**src/rtl/alu_issue_stage.sv**
```systemverilog
// alu_issue_stage: ALU control decode and operand-B select,
// presented to execute through a registered 2-entry skid buffer.
module alu_issue_stage #(
  parameter int DATA_WIDTH = 32,
  parameter int CNT_WIDTH  = 8
) (
  input  logic                  clock,
  input  logic                  reset,
  input  logic                  flush,
  input  logic                  in_valid,
  output logic                  in_ready,
  input  logic [1:0]            in_alu_op,
  input  logic [5:0]            in_opcode,
  input  logic [5:0]            in_funct,
  input  logic                  in_alu_src,
  input  logic [DATA_WIDTH-1:0] in_rs_data,
  input  logic [DATA_WIDTH-1:0] in_rt_data,
  input  logic [15:0]           in_imm,
  output logic                  out_valid,
  input  logic                  out_ready,
  output logic [3:0]            out_control,
  output logic [DATA_WIDTH-1:0] out_a,
  output logic [DATA_WIDTH-1:0] out_b,
  output logic                  out_illegal,
  output logic [CNT_WIDTH-1:0]  illegal_count
);

  localparam logic [3:0] CTL_AND = 4'b0000;
  localparam logic [3:0] CTL_OR  = 4'b0001;
  localparam logic [3:0] CTL_ADD = 4'b0010;
  localparam logic [3:0] CTL_SUB = 4'b0110;
  localparam logic [3:0] CTL_SLT = 4'b0111;
  localparam logic [3:0] CTL_NOR = 4'b1100;

  localparam logic [CNT_WIDTH-1:0] CNT_ONE = 1;

  typedef struct packed {
    logic [3:0]            control;
    logic [DATA_WIDTH-1:0] a;
    logic [DATA_WIDTH-1:0] b;
    logic                  illegal;
  } entry_t;

  logic [1:0] count;
  entry_t     head;
  entry_t     tail;
  entry_t     dec;
  entry_t     shown;
  logic       push;
  logic       pop;
  logic       zext;
  logic       sat;

  assign in_ready  = (count != 2'd2);
  assign out_valid = (count != 2'd0);
  assign push      = in_valid & in_ready;
  assign pop       = out_valid & out_ready;

  // logical immediates (andi/ori) zero-extend, everything else sign-extends
  assign zext = (in_opcode == 6'b001100) |
                (in_opcode == 6'b001101);

  always_comb begin
    dec         = '0;
    dec.control = CTL_ADD;
    dec.a       = in_rs_data;
    unique case (in_alu_op)
      2'b00: dec.control = CTL_ADD;
      2'b01: dec.control = CTL_SUB;
      2'b10: begin
        case (in_funct)
          6'b100000: dec.control = CTL_ADD;
          6'b100010: dec.control = CTL_SUB;
          6'b100100: dec.control = CTL_AND;
          6'b100101: dec.control = CTL_OR;
          6'b100111: dec.control = CTL_NOR;
          6'b101010: dec.control = CTL_SLT;
          default:   dec.illegal = 1'b1;
        endcase
      end
      2'b11: begin
        case (in_opcode)
          6'b001000: dec.control = CTL_ADD;
          6'b001100: dec.control = CTL_AND;
          6'b001101: dec.control = CTL_OR;
          6'b001010: dec.control = CTL_SLT;
          default:   dec.illegal = 1'b1;
        endcase
      end
    endcase
    unique case (1'b1)
      !in_alu_src:
        dec.b = in_rt_data;
      in_alu_src & zext:
        dec.b = {{(DATA_WIDTH-16){1'b0}}, in_imm};
      in_alu_src & !zext:
        dec.b = {{(DATA_WIDTH-16){in_imm[15]}}, in_imm};
    endcase
  end

  always_ff @(posedge clock or posedge reset) begin
    if (reset) begin
      count <= 2'd0;
      head  <= '0;
      tail  <= '0;
    end else if (flush) begin
      count <= 2'd0;
    end else begin
      case ({push, pop})
        2'b10: begin
          if (count == 2'd0) head <= dec;
          else               tail <= dec;
          count <= count + 2'd1;
        end
        2'b01: begin
          head  <= tail;
          count <= count - 2'd1;
        end
        // push+pop only possible at occupancy 1
        2'b11: head <= dec;
        default: ;
      endcase
    end
  end

  assign sat = &illegal_count;

  always_ff @(posedge clock or posedge reset) begin
    if (reset) begin
      illegal_count <= '0;
    end else if (!flush && push && dec.illegal && !sat) begin
      illegal_count <= illegal_count + CNT_ONE;
    end
  end

  assign shown       = out_valid ? head : '0;
  assign out_control = shown.control;
  assign out_a       = shown.a;
  assign out_b       = shown.b;
  assign out_illegal = shown.illegal;

endmodule

```
**config.mk**
```make
export PLATFORM = asap7
export DESIGN_NAME = alu_issue_stage
export DESIGN_NICKNAME = d
export VERILOG_FILES = /design/src/rtl/alu_issue_stage.sv
export SDC_FILE = /design/constraint.sdc
export NUM_CORES = 1
export LEC_CHECK = 0
export BUFFER_PORTS_ARGS = -buffer_cell BUFx2_ASAP7_75t_R
export CORE_UTILIZATION = 49
export CORNER = BC
export DETAILED_ROUTE_END_ITERATION = 10
export GPL_ROUTABILITY_DRIVEN = 1
export HOLD_SLACK_MARGIN = 3.0
export PLACE_DENSITY = 0.73
export SLEW_MARGIN = 20
export SYNTH_ARGS = -nofsm -noshare
export SYNTH_HDL_FRONTEND = slang
export SYNTH_SLANG_ARGS = --single-unit
```
**constraint.sdc**
```tcl
# times in ps, capacitances in fF
create_clock -name clock -period 400 [get_ports clock]
set_input_delay 60 -clock clock [delete_from_list [all_inputs] [get_ports clock]]
set_output_delay 60 -clock clock [all_outputs]
set_load 2 [all_outputs]
```
### Word level (Yosys, flattened, before mapping)

Cells that the tools add are included.

| storage, ports and cells | value |
|---|---|
| bits in registers | 148 |
| input bits | 100 |
| logic and storage cells | 67 |

| cells by class | value |
|---|---|
| $add $sub $neg | 3 |
| eq/ne operators | 18 |
| multiplexer cells | 12 |
| bitwise operators | 7 |
| reduce and logical (&&, ||, !) cells | 17 |

Operators by type and width:

| kind | number |
|---|---|
| 69-bit one-hot mux with 3 select lines | 1 |
| 69-bit 2-to-1 mux | 2 |
| 32-bit one-hot mux with 3 select lines | 1 |
| 6-bit equality test, second input constant | 6 |
| 6-bit by 4-bit equality test with 1-bit output, second input constant | 4 |
| 4-bit one-hot mux with 5 select lines | 1 |
| 4-bit one-hot mux with 4 select lines | 1 |
| 3-bit one-hot mux with 3 select lines | 1 |
| 8-bit by 1-bit adder with 8-bit output, second input constant | 1 |
| 2-bit equality test, second input constant | 4 |
| 8-bit AND reduction | 1 |
| 3-bit AND reduction | 2 |
| 3-bit nonzero test | 2 |
| 6-bit OR reduction | 1 |
| 1-bit AND | 4 |
| 2-bit by 1-bit equality test with 1-bit output, second input constant | 2 |
| 1-bit zero test | 4 |
| 2-bit zero test | 2 |
| 2-bit != test, second input constant | 2 |
| 2-bit one-hot mux with 2 select lines | 1 |
| 4-bit OR reduction | 1 |
| 1-bit logical AND | 3 |
| 2-bit by 1-bit adder with 2-bit output, second input constant | 1 |
| 1-bit 2-to-1 mux | 2 |
| other kinds (6) | 7 |

### Depth between registers and ports, before layout

Gate-level depths: netlist (run 1).

| logic depth | value |
|---|---|
| depth after elaboration | 7 |
| gate-level depth with buffers | 9 |

### Worst setup path before layout (run 1)

Ideal clock, no wire load.

| path | value |
|---|---|
| path kind | input to register |
| start | input in_opcode[3] |
| end | register head[17] in the netlist's numbering |
| setup time | 5.2 ps |
| arrival time | 204.3 ps |
| setup slack | 190.5 ps |
| stages on the path | 7 |
| path through | INVx2 > OR5x1 > AND2x4 > BUFx3 > AO21x1 > OA211x2 > AO21x2 |

| between the ends | value |
|---|---|
| longest elaborated chain between the ends | 7 |
| elaborated cells between the ends (all ways) | 9 |
| classes of those cells | 2 x eq/ne; 3 x mux; 3 x bitwise; 1 x reduce/logical |

RTL lines:

| what | line | text |
|---|---|---|
| start, declared | 13 | `input logic [5:0] in_opcode,` |
| 6-bit by 4-bit equality test with 1-bit output, on equally long branches | 60, 61 |  |
| 1-bit OR (*) | 60 | `assign zext = (in_opcode == 6'b001100) \|` |
| 1-bit zero test | 96 | `in_alu_src & !zext:` |
| 1-bit AND | 96 |  |
| 32-bit one-hot mux with 3 select lines (*) | 91 | `unique case (1'b1)` |
| 69-bit 2-to-1 mux | 111 | `if (count == 2'd0) head <= dec;` |
| 69-bit one-hot mux with 3 select lines (*) | 109 | `case ({push, pop})` |
| end signal, assigned | 116 | `head <= tail;` |
| end, declared | 45 | `entry_t head;` |

Mark *: on every way between the ends. The rest lies on a longest branch, timed or not. The select of a mux whose other input is x is not followed.
A chain may end at the register's enable or synchronous reset.

### Worst setup path in the final report (run 1)

| path | value |
|---|---|
| start | register count[0] |
| end | output out_a[22] |

| between the ends | value |
|---|---|
| longest elaborated chain between the ends | 2 |

RTL lines:

| what | line | text |
|---|---|---|
| start, declared | 44 | `logic [1:0] count;` |
| start signal, assigned | 113 | `count <= count + 2'd1;` |
| start signal, assigned | 117 | `count <= count - 2'd1;` |
| 2-bit nonzero test | 55 | `assign out_valid = (count != 2'd0);` |
| 69-bit 2-to-1 mux | 136 | `assign shown = out_valid ? head : '0;` |
| end, declared | 22 | `output logic [DATA_WIDTH-1:0] out_a,` |

No other way between the ends.

==> key figures, run 1 <==
Run status
  • Status: finished clean

Yosys
  • Netlist cell types: 34
  • Dominant synthesized flop cell: DFFASRHQNx1
  • Syn. warnings: 1
  • Post-synthesis adder-cell area fraction: 0%
  • Synth Area per Inst: 0.1466 um2
  • Post-Syn Instances: 793
  • Top-count cell post-synth: DFFASRHQNx1
  • Largest family of logic cells by synthesized area: compound AO/OA/AOI/OAI gates
  • Complex-gate fraction of the synthesized area: 24.14%
  • Synth area leaders: DFFASRHQNx1, NAND2x1, OA211x2
  • Post-synth top area share: 48.27%
  • Top post-synthesis cells by count: DFFASRHQNx1, NAND2x1, OA21x2, OA211x2, INVx1
  • Flops & latches, synth: 148
  • Mapped cell area: 116.2 um2
  • XOR/XNOR share of the synthesized area: 0.8280%
  • Sequential area share after synthesis: 48.27%
  • Synth area leader: DFFASRHQNx1
  • Ys async rst share: 100.0%
  • Post-synthesis simple-gate area fraction: 20.17%

Clock network
  • Clock buffer depth: 2
  • Clock sinks: 148
  • TritonCTS clock tree: built
  • Cts bufs inserted: 17
  • H-tree Lvls: 4
  • Worst-path clk slew: 13 ps
  • CTS-repair resized insts: 0
  • Post-CTS Hold Buffers: 0
  • Worst-Skew Late Latency: 62 ps
  • CTS root buffer: BUFx4
  • Post-CTS Setup Bufs: 0

Power
  • Leakage: 72.48 nW
  • NetSw: 0.6072 mW
  • Clock power frac: 27.1%
  • Comb power frac: 28.8%
  • VDD IR max: 0.006128 V
  • Sequential share of power: 44.1%
  • Pwr Density: 13460 nW/um2
  • Switching Fraction: 32.09%
  • Int Pwr: 1.285 mW

Placed design
  • GP Congestion: 0.5337
  • Placed wire-length estimate: 1643 um
  • IO buf count: 178

Floorplanning
  • Starting Density: 50.12%
  • Die H: 17.40 um
  • I/O Pins: 179
  • Die ar.: 302.8 um2
  • Core Footprint: 231.9 um2
  • Num rows: 56
  • Chip width: 17.40 um

Layout
  • Post-layout util: 60.61%
  • N_diodes: 0
  • Final #Nets: 1194
  • Layout cell share with drive strength beyond 1: 42.28%
  • Area grow syn2layout: 20.94%

Worst setup path
  • Reg-to-Reg End: head[43]
  • Critical setup path kind: flip-flop to primary output
  • Flop-to-flop setup slack: 111 ps
  • Crit path max fanout: 37
  • Data required, critical path: 340 ps
  • Worst r2r src: count[0]
  • R2r worst-path depth: 8
  • Critical Path Sink Type: primary output
  • CP startpoint kind: flip-flop
  • Critical Path AT: 255 ps

STA
  • Clock skew: 4.305 ps
  • Worst-margin pin slew: 171.2 ps
  • F_max: 3176 MHz
  • Final Setup Violations: 0
  • Slew Limit Fails: 0
  • Worst slew margin: 46.51%
  • Setup_tns: 0 ps
  • Final hold slack: 12.11 ps
  • Final Cycle Share: 78.73%
  • RSZ-0062 raised after global routing: no
  • Fin crit period: 314.9 ps
  • Final hold viol count: 0

Global routing
  • Total gr overflow: 0
  • First-pass GRT wire length: 3742 um
  • Tot GR Track Use: 9.522%
  • Vias in the first global route: 7597
  • Largest net degree at the start of global routing: 79

Drt
  • Vias: 8282
  • Drt first pass iters: 4
  • # DRC: 0
  • Detailed-route wire length per cell: 1.943 um
  • Drt initial violations: 167
  • Routed Wire Length: 2368 um
  • Antenna viol nets, final: 0
  • Routed vias/inst: 6.794

Job
  • Max cap viols: 0

Worst hold path
  • Hold crit path type: primary input to async pin
[layer usage]
metal	vias to the layer above	global-route usage, %	routed length (um)
M7	-	0	0
M5	0	3.490	112
M2	4566	22.55	883
M3	492	18.23	1136
M1	3108	-	-
M6	0	0	0
M4	116	2.856	237
[worst max-delay path: stages, from the launching register on]
cell and delay [ps]:
DFFASRHQNx1 61, AND2x4 20, BUFx3 36, NOR2x1 17, BUFx2 20
[final cells by class]
type | instances | area [um2]
repair buffers | 192 | 14.61
inverters | 57 | 2.566
well taps | 112 | 3.266
multi-input cells | 530 | 52.53
fillers | 1302 | 91.33
flip-flops and latches | 148 | 56.10
tie cells | 148 | 6.474
clock buffers | 19 | 3.616
clock inverters | 13 | 1.385
[how the worst max path moves through the flow]
stage | start | end | slack (ps) | cells past startpoint
floorplan | reset | count[0] | 63 | 1
global placement | count[0] | head[38] | 121 | 8
detailed placement | count[0] | head[38] | 117 | 8
CTS | count[0] | out_a[11] | 93 | 4
global route | count[0] | out_a[23] | 76 | 4
finish | count[0] | out_a[22] | 85 | 4
[per-stage QoR]
stage                     power, mW  worst slack (ps)  instance area [um2]  std cells
after floorplan               1.280             62.99                122.6        940
after global placement        1.382             121.2                135.2       1186
after detailed placement      1.388             116.9                135.2       1186
after CTS                     1.899             93.05                140.2       1218
after global routing          1.952             76.47                140.6       1219
final                         1.892             85.09                140.6       1219
[flip-flops by register name, indices dropped and copies added (netlist names)]
register / count
tail: 69
count: 2
illegal_count: 8
head: 69
[layout by cell type, fill, tap and decap left out, types with 40 or more instances in the layout]
master	count
TIEHIx1	148
OA211x2	69
BUFx2	179
DFFASRHQNx1	148
NAND2x1	139
AO21x1	40
OA21x2	72
INVx1	54
AND2x2	52
NOR2x1	44
[cell families after synthesis]
| group | Yosys count |
|---|---|
| buffers and inverters | 114 |
| other | 1 |
| AO/OA/AOI/OAI | 262 |
| flip-flops | 148 |
| XOR/XNOR | 6 |
| AND/OR/NAND/NOR | 262 |
[power groups by stage]
stage | registers [mW] | logic (mW) | clock network, mW
after global placement | 0.844 | 0.537 | 0
after global routing | 0.843 | 0.572 | 0.538
after detailed placement | 0.846 | 0.542 | 0
after floorplan | 0.840 | 0.440 | 0
after CTS | 0.835 | 0.544 | 0.519
final | 0.834 | 0.544 | 0.514
(Power assumes the default switching activity.)
==> inputs of run 2 (changes only) <==
Settings changed: PLACE_DENSITY 0.73 to 0.76.
Clock period 400 ps to 280 ps, I/O delays scaled along.
==> key figures, run 2 (synthesis gave the netlist of run 1 again) <==
Power
  • Power Total: 2.749 mW (+45%)
  • VDD IR max: 0.006927 V (+13%)
  • Leakage: 74.83 nW (+3.2%)
  • Pwr Density: 19120 nW/um2 (+42%)

Worst setup path
  • WP buf/inv: 3 (+1)
  • Critical path's slowest cell: DFFASRHQNx1
  • Crit path max fanout: 33 (-11%)
  • Critical-path cell list: AND2x4, INVx3, BUFx3, AND2x2, BUFx2
  • Data required, critical path: 238 ps (-102 ps)
  • Critical setup path kind: flip-flop to primary output
  • Critical Path Sink Type: primary output
  • CP startpoint kind: flip-flop
  • Cell family with most CP delay: flip-flops
  • Critical path's largest stage delay: 52 ps (-9 ps)
  • Critical Path AT: 226 ps (-29 ps)
  • Flop-to-flop setup slack: 30 ps (-81 ps)

Floorplanning
  • Num rows: 56 (unchanged)
  • Die H: 17.40 um (unchanged)
  • Die ar.: 302.8 um2 (unchanged)
  • Chip width: 17.40 um (unchanged)
  • Starting Density: 50.12% (unchanged)
  • Core Footprint: 231.9 um2 (unchanged)
  • I/O Pins: 179 (unchanged)

Drt
  • Antenna viol nets, final: 0 (unchanged)
  • Detailed-route wire length per cell: 1.892 um (-2.6%)
  • Vias: 8437 (+1.9%)
  • Wl on M2: 864 um (-2.2%)
  • # DRC: 0 (unchanged)
  • Routed Wire Length: 2382 um (+0.59%)
  • Drt first pass iters: 4 (unchanged)
  • Routed vias/inst: 6.701 (-1.4%)
  • DR WL M3: 1170 um (+3.0%)
  • M4 Wirelength: 224 um (-5.5%)
  • Drt initial violations: 215 (+29%)

Layout
  • N_diodes: 0 (unchanged)
  • Non-Filler Instances: 1259 (+3.3%)
  • Design Area, Final: 143.8 um2 (+2.3%)
  • Commonest non-fill, non-tap cells in the layout: BUFx2, DFFASRHQNx1, TIEHIx1, NAND2x1, OA21x2
  • Biggest regs: head x69, tail x69, illegal_count x8
  • Final #Nets: 1234 (+3.4%)
  • Commonest non-fill, non-tap cell in the layout: BUFx2
  • Layout cell share with drive strength beyond 1: 44.29% (+2.0 points)
  • Area grow syn2layout: 23.71%

Clock network
  • CTS root buffer: BUFx4
  • Cts bufs inserted: 17 (unchanged)
  • H-tree Lvls: 4 (unchanged)
  • Clock sinks: 148 (unchanged)
  • Worst-Skew Late Latency: 62 ps (about the same)
  • Clock buffer depth: 2 (unchanged)
  • TritonCTS clock tree: built
  • Worst-path clk slew: 13 ps (about the same)

STA
  • Slew Limit Fails: 0 (unchanged)
  • Worst slew margin: 36.13% (-10 points)
  • F_max: 3736 MHz
  • Worst-margin pin slew: 204.4 ps (+33.20 ps)
  • Setup_tns: 0 ps (unchanged)
  • Fin crit period: 267.7 ps
  • Final hold slack: 6.873 ps (-5.241 ps)
  • Final hold viol count: 0 (unchanged)
  • Clock skew: 4.315 ps (+0.009980 ps)
  • Final Setup Violations: 0 (unchanged)
  • Final Cycle Share: 95.60%
  • RSZ-0062 raised after global routing: no

Global routing
  • Total gr overflow: 0 (unchanged)
  • Tot GR Track Use: 9.701% (+0.18 points)
  • Vias in the first global route: 8025 (+5.6%)
  • Largest net degree at the start of global routing: 79 (unchanged)
  • First-pass GRT wire length: 3840 um (+2.6%)

Placed design
  • GP Congestion: 0.5591 (+4.8%)
  • Placement-stage cell area: 136.1 um2 (+0.65%)
  • # placed instances: 1192 (+0.51%)
  • Placed wire-length estimate: 1674 um (+1.9%)
  • IO buf count: 178 (unchanged)

Job
  • Max cap viols: 0 (unchanged)

Worst hold path
  • Hold crit path type: primary input to flip-flop

Run status
  • Status: finished clean
## run 2: changes by cell type in the layout (fill, tap and decap cells not counted)
cell	previous run	this run
INVx5	5	3
BUFx2	179	214
CKINVDCx5p33	1	0
BUFx16f	1	0
BUFx6f	3	9
BUFx12	0	1
BUFx8	1	3
INVx4	3	4
INVx3	6	4
BUFx4f	0	1
## run 2: stage by stage
step	utilization, %	worst slack [ps]
2_1_floorplan	-	81.70
3_3_place_gp	58.70	51.37
3_5_place_dp	58.70	47.43
4_1_cts	61.97	7.055
5_1_grt	62.00	2.694
6_report	62.00	12.32
## run 2: cell type report
cell class / instances / area [um2]
Fill cell: 1269 / 88.11
Tie cell: 148 / 6.474
Multi-Input combinational cell: 530 / 52.53
Clock buffer: 23 / 4.272
Clock inverter: 9 / 0.8019
Tap cell: 112 / 3.266
Inverter: 57 / 2.566
Sequential cell: 148 / 56.10
Timing Repair Buffer: 232 / 17.76
## run 2: worst min-delay path: cells and delay by family
kind,cells,cell delay (ps)
buffers and inverters,2,24
AO/OA/AOI/OAI,1,16
## run 2: path summary, 6_finish.rpt
kind / from / to / cells after the start
worst min register to register: head[66] / head[66] / 1
worst max-delay path: count[1] / out_b[28] / 5
max in group asynchronous: reset / tail[28] / 5
min in group asynchronous: reset / head[46] / 4
worst max register to register: count[0] / tail[30] / 5
worst min-delay path: in_rs_data[21] / tail[54] / 3
## run 2: repair_timing
action,4_1_cts,5_1_grt
endpoints found under the hold margin,58,9
setup buffers,1,0
resized for setup,1,1
pin swaps,0,0
hold buffers,33,1
setup endpoints to repair,29,11
## run 2: where the power goes
part / switching (mW) / internal, mW / total, mW
logic: 0.365 / 0.429 / 0.795
clock network: 0.328 / 0.437 / 0.765
registers: 0.160 / 1.03 / 1.19
## run 2: layer usage
metal / vias up / global-route usage [%] / part of all wire, %
M7: - / 0 / 0
M6: 0 / 0 / 0
M5: 0 / 3.517 / 5.1
M4: 131 / 3.180 / 9.4
M3: 506 / 19.43 / 49
M2: 4612 / 21.66 / 36
M1: 3188 / - / -
